--- src/rtl/divclk_monitor_if.sv ---
// Bundle between the clock divider and its receive-side monitor.
// The master drives the divided clock and valid flag; the slave reports status.
interface divclk_monitor_if #(
    parameter int CW = 8,
    parameter int EW = 8
);
    logic          div_clk;
    logic          div_valid;
    logic          locked;
    logic          rise_pulse;
    logic          fall_pulse;
    logic [CW-1:0] half_period;
    logic          err_pulse;
    logic [EW-1:0] err_count;

    modport master (
        output div_clk,
        output div_valid,
        input  locked,
        input  rise_pulse,
        input  fall_pulse,
        input  half_period,
        input  err_pulse,
        input  err_count
    );

    modport slave (
        input  div_clk,
        input  div_valid,
        output locked,
        output rise_pulse,
        output fall_pulse,
        output half_period,
        output err_pulse,
        output err_count
    );
endinterface

--- src/rtl/divclk_monitor.sv ---
// Receive-side checker for a divided clock sampled as data in the clk domain.
// Measures half-periods, locks after LOCK_CNT good ones, flags ratio errors and stalls.
module divclk_monitor #(
    parameter int DIV_HALF = 2,
    parameter int LOCK_CNT = 4,
    parameter int CW       = 8,
    parameter int EW       = 8
) (
    input logic         clk,
    input logic         rst,
    divclk_monitor_if.slave bus
);
    typedef enum logic [1:0] {
        IDLE,
        HUNT,
        TRACK,
        LOCKED
    } state_t;

    localparam int GW = $clog2(LOCK_CNT + 1);
    localparam logic [CW-1:0] HALF  = CW'(DIV_HALF);
    localparam logic [CW-1:0] STALL = CW'(2 * DIV_HALF);
    localparam logic [GW-1:0] GLAST = GW'(LOCK_CNT - 1);

    state_t        state;
    logic          prev;
    logic [CW-1:0] hcnt;
    logic [CW-1:0] hinc;
    logic [GW-1:0] good_cnt;
    logic          edg;
    logic          active;
    logic          pulse_ok;
    logic          good_edge;
    logic          bad_edge;
    logic          stall;
    logic          err_now;

    always_comb begin
        edg       = bus.div_clk != prev;
        hinc      = (hcnt == '1) ? hcnt : hcnt + CW'(1);
        active    = bus.div_valid &&
                    (state == TRACK || state == LOCKED);
        pulse_ok  = bus.div_valid && state != IDLE && edg;
        good_edge = active && edg && hcnt == HALF;
        bad_edge  = active && edg && hcnt != HALF;
        stall     = active && !edg && hcnt == STALL;
        err_now   = bad_edge || stall;
    end

    always_ff @(posedge clk) begin
        if (rst) begin
            state           <= IDLE;
            prev            <= 1'b0;
            hcnt            <= '0;
            good_cnt        <= '0;
            bus.locked      <= 1'b0;
            bus.rise_pulse  <= 1'b0;
            bus.fall_pulse  <= 1'b0;
            bus.half_period <= '0;
            bus.err_pulse   <= 1'b0;
            bus.err_count   <= '0;
        end else begin
            prev           <= bus.div_clk;
            hcnt           <= edg ? CW'(1) : hinc;
            bus.rise_pulse <= pulse_ok && bus.div_clk;
            bus.fall_pulse <= pulse_ok && !bus.div_clk;
            bus.err_pulse  <= err_now;
            if (err_now && bus.err_count != '1)
                bus.err_count <= bus.err_count + EW'(1);
            if (active && edg)
                bus.half_period <= hcnt;

            // Losing valid overrides whatever the current state would do.
            if (!bus.div_valid) begin
                state      <= IDLE;
                bus.locked <= 1'b0;
                good_cnt   <= '0;
            end else begin
                unique case (state)
                    IDLE: state <= HUNT;
                    HUNT: begin
                        if (edg) begin
                            good_cnt <= '0;
                            state    <= TRACK;
                        end
                    end
                    TRACK, LOCKED: begin
                        if (good_edge && state == TRACK) begin
                            good_cnt <= good_cnt + GW'(1);
                            if (good_cnt == GLAST) begin
                                state      <= LOCKED;
                                bus.locked <= 1'b1;
                            end
                        end else if (bad_edge) begin
                            good_cnt   <= '0;
                            bus.locked <= 1'b0;
                            state      <= TRACK;
                        end else if (stall) begin
                            good_cnt   <= '0;
                            bus.locked <= 1'b0;
                            state      <= HUNT;
                        end
                    end
                    default: state <= IDLE;
                endcase
            end
        end
    end
endmodule

--- src/flat_wrapper.sv ---
// flat-port wrapper written by rule: the top's interface ports become plain ports
module divclk_monitor_flat 
#(
    parameter int DIV_HALF = 2,
    parameter int LOCK_CNT = 4,
    parameter int CW       = 8,
    parameter int EW       = 8
)
  (clk, rst, bus_div_clk, bus_div_valid, bus_locked, bus_rise_pulse, bus_fall_pulse, bus_half_period, bus_err_pulse, bus_err_count);
  divclk_monitor_if #(.CW(CW), .EW(EW)) bus_i ();
  input logic clk;
  input logic rst;
  input wire logic [$bits(bus_i.div_clk)-1:0] bus_div_clk;
  input wire logic [$bits(bus_i.div_valid)-1:0] bus_div_valid;
  output wire logic [$bits(bus_i.locked)-1:0] bus_locked;
  output wire logic [$bits(bus_i.rise_pulse)-1:0] bus_rise_pulse;
  output wire logic [$bits(bus_i.fall_pulse)-1:0] bus_fall_pulse;
  output wire logic [$bits(bus_i.half_period)-1:0] bus_half_period;
  output wire logic [$bits(bus_i.err_pulse)-1:0] bus_err_pulse;
  output wire logic [$bits(bus_i.err_count)-1:0] bus_err_count;
  assign bus_i.div_clk = bus_div_clk;
  assign bus_i.div_valid = bus_div_valid;
  assign bus_locked = bus_i.locked;
  assign bus_rise_pulse = bus_i.rise_pulse;
  assign bus_fall_pulse = bus_i.fall_pulse;
  assign bus_half_period = bus_i.half_period;
  assign bus_err_pulse = bus_i.err_pulse;
  assign bus_err_count = bus_i.err_count;
  divclk_monitor #(.DIV_HALF(DIV_HALF), .LOCK_CNT(LOCK_CNT), .CW(CW), .EW(EW)) u_core (.clk(clk), .rst(rst), .bus(bus_i));
endmodule
--- config.mk ---
export PLATFORM = ihp-sg13g2
export DESIGN_NAME = divclk_monitor_flat
export DESIGN_NICKNAME = d
export VERILOG_FILES = /design/src/rtl/divclk_monitor_if.sv /design/src/rtl/divclk_monitor.sv /design/src/flat_wrapper.sv
export SDC_FILE = /design/constraint.sdc
export NUM_CORES = 1
export LEC_CHECK = 0
export BUFFER_PORTS_ARGS = -buffer_cell sg13g2_buf_2
export CAP_MARGIN = 30
export CORE_MARGIN = 18
export CORE_UTILIZATION = 55
export DETAILED_ROUTE_END_ITERATION = 7
export PLACE_DENSITY_LB_ADDON = 0.12
export SYNTH_ARGS = -nofsm -noshare
export SYNTH_HDL_FRONTEND = slang
export SYNTH_SLANG_ARGS = --single-unit
--- constraint.sdc ---
create_clock -name clk -period 1.45 [get_ports clk]
set_clock_uncertainty 0.05 [all_clocks]
set_input_delay 0.145 -clock clk [delete_from_list [all_inputs] [get_ports clk]]
set_output_delay 0.145 -clock clk [all_outputs]
set_load 0.02 [all_outputs]
==> reports/metrics.csv, run 1 <==
metric;value;unit
h-tree-depth;3;
drc;0;
root_buffer;buf_4;
fin_crit;1361;ps
io_pins;24;
post-synth-top-area-fraction;51.81;%
rr_worst_depth;6;
grt_max_degree;9;
holdBufCountCts;0;
fmax;734.9;MHz
cp_data_required_time;1480;ps
hold_viol_final;0;
dpl_cell_area;3669;um2
intPower;1.547;mW
core;5447;um2
synth_most_common_cell;dfrbpq_1;
ys_seq_area_share;51.81;%
ant_nets;0;
hold_depth;2;
final_area;3894;um2
first_pass_iters;4;
synth_simple_gate_area_share;26.52;%
post_drt_wl_per_cell;19.52;um
syn_inst;197;
place.gp.congestion;0.4775;
cts_tree;built;
yosys_register_bits;34;
tapCellCount;0;
grt_pass1_vias;1592;
die_area;12650;um2
viasPerCell;5.592;
syn_area;3215;um2
arrival;1390;ps
clockBufferDepth;2;
synth_compound_area_share;13.04;%
port_buffers;23;
relSlewSlack;89.29;%
yosys.cell_types.count;31;
ys_warn_count;1;
synth_mux_area_share;2.257;%
initial_core_util;59.03;%
p_leak;113.0;nW
power_frac_comb;4.4;%
period_share;93.84;%
dieHeight;112.5;um
vias;1549;
grt_overflow;0;
netlist_top_cells_area;dfrbpq_1, a21oi_1, nand2_1;
powerDensity;471.6;nW/um2
holdWs;63.98;ps
power.share.switching;15.77;%
multi_input_area;1435;um2
status;finished clean;
regArea;1669;um2
path_clk_slew;40;ps
pwr-share-clk;25.5;%
synthFlopType;dfrbpq_1;
max_cap_violations;0;
numCtsBuffers;9;
clk_latency;230;ps
grt_pass1_wl;9.050;mm
nFillCells;271;
die_w;112.5;um
critical_path_class;reg -> reg;
place_hpwl;4.169;mm
fin_cells;277;
yosysTopAreaCell;dfrbpq_1;
grt_use_total;6.476;%
area_delta_synth_final;21.11;%
cp-start-kind;flop;
slew_violations;0;
post-place-cells;259;
critPathMaxFanout;5;
clock-sinks;34;
synth_xor_area_share;1.806;%
seqPwrFrac;70.1;%
worst_pin_slew;268.6;ps
setup_viol;0;
drv_fanout;0;
drive_above_1_share;17.69;%
netlist_top_cells_count;dfrbpq_1, nand2_1, a21oi_1;
antenna_found_initial;0;
row_count;19;
power;1.836;mW
p_switching;0.2895;mW
n_antenna_cell;0;
drt_iter0_markers;181;
nets;277;
drt_wl_total;5.408;mm
worstHoldPathType;in -> reg;
ir_worst_vdd;4.577;mV
synth_comb_area_leader;simple AND/OR/NAND/NOR gates;
avgSynthCellArea;16.32;um2
end_kind;flop;
[logic make-up after synthesis]
| group | Yosys count |
|---|---|
| and+or+nand+nor | 95 |
| DFF | 34 |
| other | 1 |
| xor gates and xnor gates | 4 |
| AOI/OAI and AO/OA | 42 |
| muxes | 4 |
| buffers and inverters | 17 |
[worst paths after layout]
kind                          start                  to  slack (ps)
hold / removal                  rst         u_core.prev          60
hold reg to reg   u_core.bus.locked   u_core.bus.locked         250
setup / recovery     u_core.hcnt[3]  u_core.good_cnt[1]          90
setup reg to reg     u_core.hcnt[3]  u_core.good_cnt[1]          90
[layer usage]
layer,global-route usage (%),wire (um),up-vias
Metal5,0,0,-
Metal1,-,-,832
Metal3,10.39,2379,31
Metal2,16.16,2902,686
Metal4,0.03812,126,0
[critical path: stages, from the launching register on]
cell	delay [ps]
dfrbpq_1	230
or4_2	270
buf_1	100
or3_1	190
nor2b_1	170
a22oi_1	100
nor3_1	110
[power groups by stage]
stage	combinational [mW]	clock, mW	sequential, mW
CTS	0.0768	0.482	1.29
global placement	0.0754	0	1.30
detailed placement	0.0760	0	1.30
global route	0.0929	0.523	1.29
floorplan	0.0577	0	1.30
finish	0.0811	0.468	1.29
[cell type report]
cell class	instances	area share, %
multi-input cells	145	36.86
clock inverters	6	0.8388
flip-flops and latches	34	42.87
clock buffers	9	3.355
repair buffers	37	8.062
tie cells	34	6.337
inverters	12	1.678
[sequential cells by signal, summed over array words and instances (netlist names)]
| register | flops |
|---|---|
| u_core.bus.locked | 1 |
| u_core.good_cnt | 3 |
| u_core.bus.err_count | 8 |
| u_core.state | 2 |
| u_core.prev | 1 |
| u_core.bus.rise_pulse | 1 |
| u_core.hcnt | 8 |
| u_core.bus.err_pulse | 1 |
| u_core.bus.fall_pulse | 1 |
| u_core.bus.half_period | 8 |
[what timing repair did]
item / CTS / global route
setup endpoints to repair: 2 / 9
cloned: 0 / 0
endpoints found under the hold margin: 0 / 0
gates resized for setup: 0 / 7
pin swaps: 0 / 2
setup buffers: 2 / 1
[cell usage in the layout (no fill, tap or decap), types with 3 or more instances in the layout]
master | synthesis | layout
tiehi | 1 | 34
dfrbpq_1 | 34 | 32
nand2_1 | 27 | 27
a21oi_1 | 25 | 25
buf_2 | 0 | 25
nor2_1 | 19 | 19
inv_1 | 12 | 18
buf_1 | 1 | 12
o21ai_1 | 9 | 9
buf_4 | 3 | 9
a221oi_1 | 6 | 6
and2_1 | 6 | 6
nand2b_1 | 5 | 5
nor3_1 | 8 | 5
nor2b_1 | 5 | 5
nand3_1 | 4 | 4
mux2_1 | 4 | 4
xnor2_1 | 3 | 3
nor3_2 | 0 | 3
or3_2 | 3 | 3
nand3b_1 | 3 | 3
nor4_1 | 4 | 3
[stage by stage]
stage	setup TNS (ps)	util [%]	worst slack, ps
after floorplan	0	-	167.3
final	0	71.49	89.35
after global placement	0	67.36	59.31
after global routing	-47.03	71.49	-19.88
after CTS	0	70.65	20.46
after detailed placement	-21.53	67.36	-21.53
Power figures use the tool's default switching activity.
==> run 2, diff against run 1 <==
--- a/config.mk
+++ b/config.mk
@@ -8,7 +8,7 @@
 export BUFFER_PORTS_ARGS = -buffer_cell sg13g2_buf_2
 export CAP_MARGIN = 30
 export CORE_MARGIN = 18
-export CORE_UTILIZATION = 55
+export CORE_UTILIZATION = 52
 export DETAILED_ROUTE_END_ITERATION = 7
 export PLACE_DENSITY_LB_ADDON = 0.12
 export SYNTH_ARGS = -nofsm -noshare
==> constraint.sdc (replaced) <==
create_clock -name clk -period 1.1 [get_ports clk]
set_clock_uncertainty 0.05 [all_clocks]
set_input_delay 0.11 -clock clk [delete_from_list [all_inputs] [get_ports clk]]
set_output_delay 0.11 -clock clk [all_outputs]
set_load 0.02 [all_outputs]
==> run 2 against run 1 <==
  * The run now ends with setup timing unresolved
  * Sequential share of layout area is 4.6 points lower
  * Utilization is 2.4 points higher
  * Total power is 35% higher
  * Sequential power is 31% higher
  * Die area is 3.9% higher
  * Register-to-register slack worse by 290 ps
  * Cell count is 18% higher
  * Via count is 7.9% higher
  * Non-clock buffer count is 48 higher
  * Critical endpoint is now u_core.bus.err_count[5]
==> reports/metrics.csv, run 2 (synthesized netlist as in run 1, its figures left out) <==
metric;value;unit
status;complete, but fails checks;
failed_checks;setup timing;
hold_viol_final;0;
place.gp.congestion;0.4758;
initial_core_util;54.36;%
n_antenna_cell;0;
clockBufferDepth;2;
end_kind;flop;
clock-sinks;34;
fin_ws;-200.7;ps
grt-busiest-layer;Metal2;
die_w;114.6;um
ir_worst_vdd;7.511;mV
dpl_cell_area;3993;um2
critPathMaxFanout;6;
drt_iter0_markers;100;
power;2.478;mW
grt_pass1_wl;9.835;mm
worstHoldPathType;in -> reg;
drv_fanout;0;
rr_worst_depth;6;
grt_max_degree;9;
setup_viol;20;
antenna_found_initial;0;
arrival;1340;ps
grt_overflow;0;
relSlewSlack;91.45;%
cp_data_required_time;1140;ps
holdWs;32.52;ps
final_common_cell;buf_1;
mostFrequentLayoutCells;buf_1, tiehi, buf_2;
path_clk_slew;40;ps
hold_depth;2;
tapCellCount;0;
cp-start-kind;flop;
row_count;20;
area_delta_synth_final;35.95;%
clk_latency;230;ps
nets;325;
place_hpwl;4.524;mm
core;5915;um2
slew_violations;0;
numCtsBuffers;9;
largest_registers;u_core.bus.err_count x8, u_core.bus.half_period x8, u_core.hcnt x8;
grtUsagemetal3;10.62;%
viasPerCell;5.126;
powerDensity;566.9;nW/um2
grt_util_metal4;0;%
dieHeight;114.6;um
p_leak;115.5;nW
cts_tree;built;
grt_pass1_vias;1688;
grt_use_total;7.009;%
worst_pin_slew;214.3;ps
setup_tns;-2281;ps
use_metal2;18.34;%
ant_nets;0;
first_pass_iters;4;
fmax;768.8;MHz
drive_above_1_share;22.09;%
drt_wl_total;6.107;mm
io_pins;24;
final_area;4371;um2
vias;1671;
rsz0062_at_grt;yes;
fin_crit;1301;ps
h-tree-depth;3;
drc;0;
max_cap_violations;0;
critical_path_class;reg -> reg;
post_drt_wl_per_cell;18.73;um
root_buffer;buf_4;
port_buffers;23;
die_area;13140;um2
period_share;118.2;%
[run 2: cell count changes in the layout (fill, tap and decap cells not counted), sizes merged]
| cell | before | now |
|---|---|---|
| dlygate4sd3 | 0 | 1 |
| buf | 46 | 94 |
[run 2: final cells by class]
type | instances | area [um2]
sequential | 34 | 1673
multi-input combinational | 145 | 1490
fill | 293 | 1544
clock inverter | 6 | 32.66
inverter | 12 | 65.32
timing repair buffer | 85 | 725.8
clock buffer | 10 | 137.9
tie | 34 | 246.8
[run 2: path summary, 6_finish.rpt]
| kind | from | to | slack, ps |
|---|---|---|---|
| setup reg to reg | u_core.hcnt[3] | u_core.bus.err_count[5] | -200 |
| hold reg to reg | u_core.bus.locked | u_core.bus.locked | 240 |
| hold / removal | rst | u_core.bus.err_count[7] | 30 |
| setup / recovery | u_core.hcnt[3] | u_core.bus.err_count[5] | -200 |
[run 2: repair_timing]
action | CTS | global route
pin swaps | 11 | 8
gates resized for setup | 14 | 11
endpoints found under the hold margin | 0 | 1
setup endpoints to repair | 22 | 31
hold buffers | 0 | 1
setup buffers | 9 | 2
[run 2: per-stage QoR]
stage	setup slack (ps)	std cells	utilization, %
detailed placement	-209.8	300	67.52
floorplan	-152.2	230	-
global placement	-172.3	300	67.52
finish	-200.7	326	73.90
CTS	-169.4	324	72.55
global route	-246.5	326	73.90
[run 2: power by group]
part / switching, mW / internal [mW]
Sequential: 0.00901 / 1.69
Clock: 0.312 / 0.326
Combinational: 0.0832 / 0.0623
Total: 0.404 / 2.07
[run 2: worst max-delay path: stages (launching register included)]
cell	delay [ps]
dfrbpq_2	200
or4_2	280
nor3_2	90
a221oi_1	100
buf_2	130
or4_2	210
a221oi_1	120
[run 2: metal layers]
layer   share of wire [%]  wire (um)
Metal3                 41       2496
Metal4                2.3        139
Metal2                 57       3472
Metal5                  0          0
==> run 3, diff against run 2 <==
==> constraint.sdc (replaced) <==
create_clock -name clk -period 1.1 [get_ports clk]
set_clock_uncertainty 0.05 [all_clocks]
set_input_delay 0.165 -clock clk [delete_from_list [all_inputs] [get_ports clk]]
set_output_delay 0.165 -clock clk [all_outputs]
set_load 0.02 [all_outputs]
==> run 3 against run 2 <==
  * The run still ends with setup timing unresolved
  * Via count up 0.24%
  * Setup slack better by 28 ps
  * Critical path depth unchanged
  * Total power down 0.55%
  * Cell count down 1.2%
  * Wire length down 4.3%
  * Sequential share of layout area down 0.32 points
  * Register-to-register slack better by 30 ps
  * Worst hold slack better by 39 ps
  * Largest cell class unchanged
  * Highest routed layer unchanged
==> reports/metrics.csv, run 3 (synthesized netlist as in run 1, its figures left out) <==
metric;value;unit
cp.buffers_inverters;1;
pwr-share-clk;25.2;%
status;complete, but fails checks;
power.share.switching;16.05;%
root_buffer;buf_4;
final_common_cell;buf_1;
power_frac_comb;6.0;%
post-place-cells;299;
tapCellCount;0;
setup_viol;20;
holdBufCountCts;0;
post_drt_wl_per_cell;18.16;um
hold_viol_final;0;
grt_overflow;0;
die_w;114.6;um
p_switching;0.3956;mW
critical_path_class;reg -> reg;
cp-start-kind;flop;
clock-sinks;34;
grt_max_degree;9;
n_antenna_cell;0;
clk_latency;230;ps
initial_core_util;54.36;%
period_share;115.7;%
io_pins;24;
ant_nets;0;
intPower;2.068;mW
grt_pass1_wl;9.993;mm
path_depth;6;
place.gp.congestion;0.4786;
worst_pin_slew;204.1;ps
failed_checks;setup timing;
first_pass_iters;4;
powerDensity;557.3;nW/um2
fin_cells;322;
drc;0;
fin_ws;-173.0;ps
ir_worst_vdd;5.661;mV
grt_pass1_vias;1774;
top_layer;Metal4;
nFillCells;262;
multi_input_area;1497;um2
seqPwrFrac;68.8;%
crit_path_start;u_core.hcnt[7];
drt_wl_total;5.846;mm
relSlewSlack;91.86;%
cp_top_family;simple AND/OR/NAND/NOR gates;
p_leak;120.4;nW
slew_violations;0;
clockBufferDepth;2;
r2r-end;u_core.good_cnt[1];
numCtsBuffers;9;
setup_tns;-2089;ps
final_area;4422;um2
regArea;1678;um2
largest_registers;u_core.bus.err_count x8, u_core.bus.half_period x8, u_core.hcnt x8;
core;5915;um2
antenna_found_initial;0;
drt_iter0_markers;139;
area_delta_synth_final;37.53;%
dr_wl_metal3;2.431;mm
row_count;20;
viasPerCell;5.202;
mostFrequentLayoutCells;buf_1, buf_2, tiehi;
route.metal4.wl;160;um
wl_metal2;3.254;mm
max_cap_violations;0;
arrival;1320;ps
die_area;13140;um2
worstHoldPathType;in -> reg;
path_clk_slew;40;ps
rsz0062_at_grt;yes;
power;2.464;mW
nets;322;
drive_above_1_share;25.78;%
dieHeight;114.6;um
h-tree-depth;3;
rr_worst_depth;6;
cpPeakStageDelay;270;ps
grt_use_total;6.929;%
fmax;785.6;MHz
timing.rr.start;u_core.hcnt[7];
critPathMaxFanout;4;
drv_fanout;0;
port_buffers;23;
critPathSlowestCell;or4_2;
holdWs;71.14;ps
vias;1675;
fin_crit;1273;ps
cp-endpoint;u_core.good_cnt[1];
pre_cts_ws;-227.7;ps
cts_tree;built;
path_cells;or4_2, buf_8, or3_1, nor2b_1, a21oi_1, nor3_1;
dpl_cell_area;4015;um2
ff2ff_setup_slack;-170;ps
finalCoreUtilization;74.75;%
end_kind;flop;
cp_data_required_time;1140;ps
place_hpwl;4.396;mm
## run 3: changes by cell type in the layout (fill, tap and decap cells not counted), sizes merged
cell | previous run | this run
dlygate4sd3 | 1 | 0
buf | 94 | 91
## run 3: metal layers
| layer | vias up | global-route usage (%) |
|---|---|---|
| Metal2 | 715 | 17.75 |
| Metal1 | 920 | - |
| Metal3 | 40 | 10.78 |
| Metal4 | 0 | 0 |
| Metal5 | - | 0 |
## run 3: area by class of cell
| cell class | count | area share, % |
|---|---|---|
| sequential | 34 | 37.96 |
| tie | 34 | 5.581 |
| clock inverter | 6 | 0.7386 |
| inverter | 12 | 1.477 |
| multi-input combinational | 145 | 33.85 |
| timing repair buffer | 82 | 17.44 |
| clock buffer | 9 | 2.954 |
## run 3: worst min path at each step
stage,startpoint,depth (start not counted),end,slack [ps]
6_report,bus_div_clk,2,u_core.prev,70
5_1_grt,bus_div_clk,2,u_core.prev,50
4_1_cts,bus_div_clk,2,u_core.prev,60
3_5_place_dp,u_core.good_cnt[1],2,u_core.good_cnt[1],240
3_3_place_gp,u_core.bus.locked,2,u_core.bus.locked,230
2_1_floorplan,bus_div_clk,1,u_core.prev,210
## run 3: what timing repair did
action                                  4_1_cts  5_1_grt
gates cloned                                  0        0
setup buffers                                 6        3
endpoints found under the setup margin       23       31
resized for setup                            19       21
pin swaps                                    12        9
## run 3: worst reg2reg max path, stage delays in order (launching register included)
cell	delay (ps)
dfrbpq_2	200
or4_2	270
buf_8	90
or3_1	160
nor2b_1	160
a21oi_1	110
nor3_1	100
## run 3: power by group through the flow
stage               sequential (mW)  clock, mW  combinational [mW]
floorplan                      1.71          0              0.0761
global placement               1.71          0               0.122
detailed placement             1.71          0               0.122
CTS                            1.69      0.643               0.129
global route                   1.69      0.693               0.167
finish                         1.70      0.621               0.147
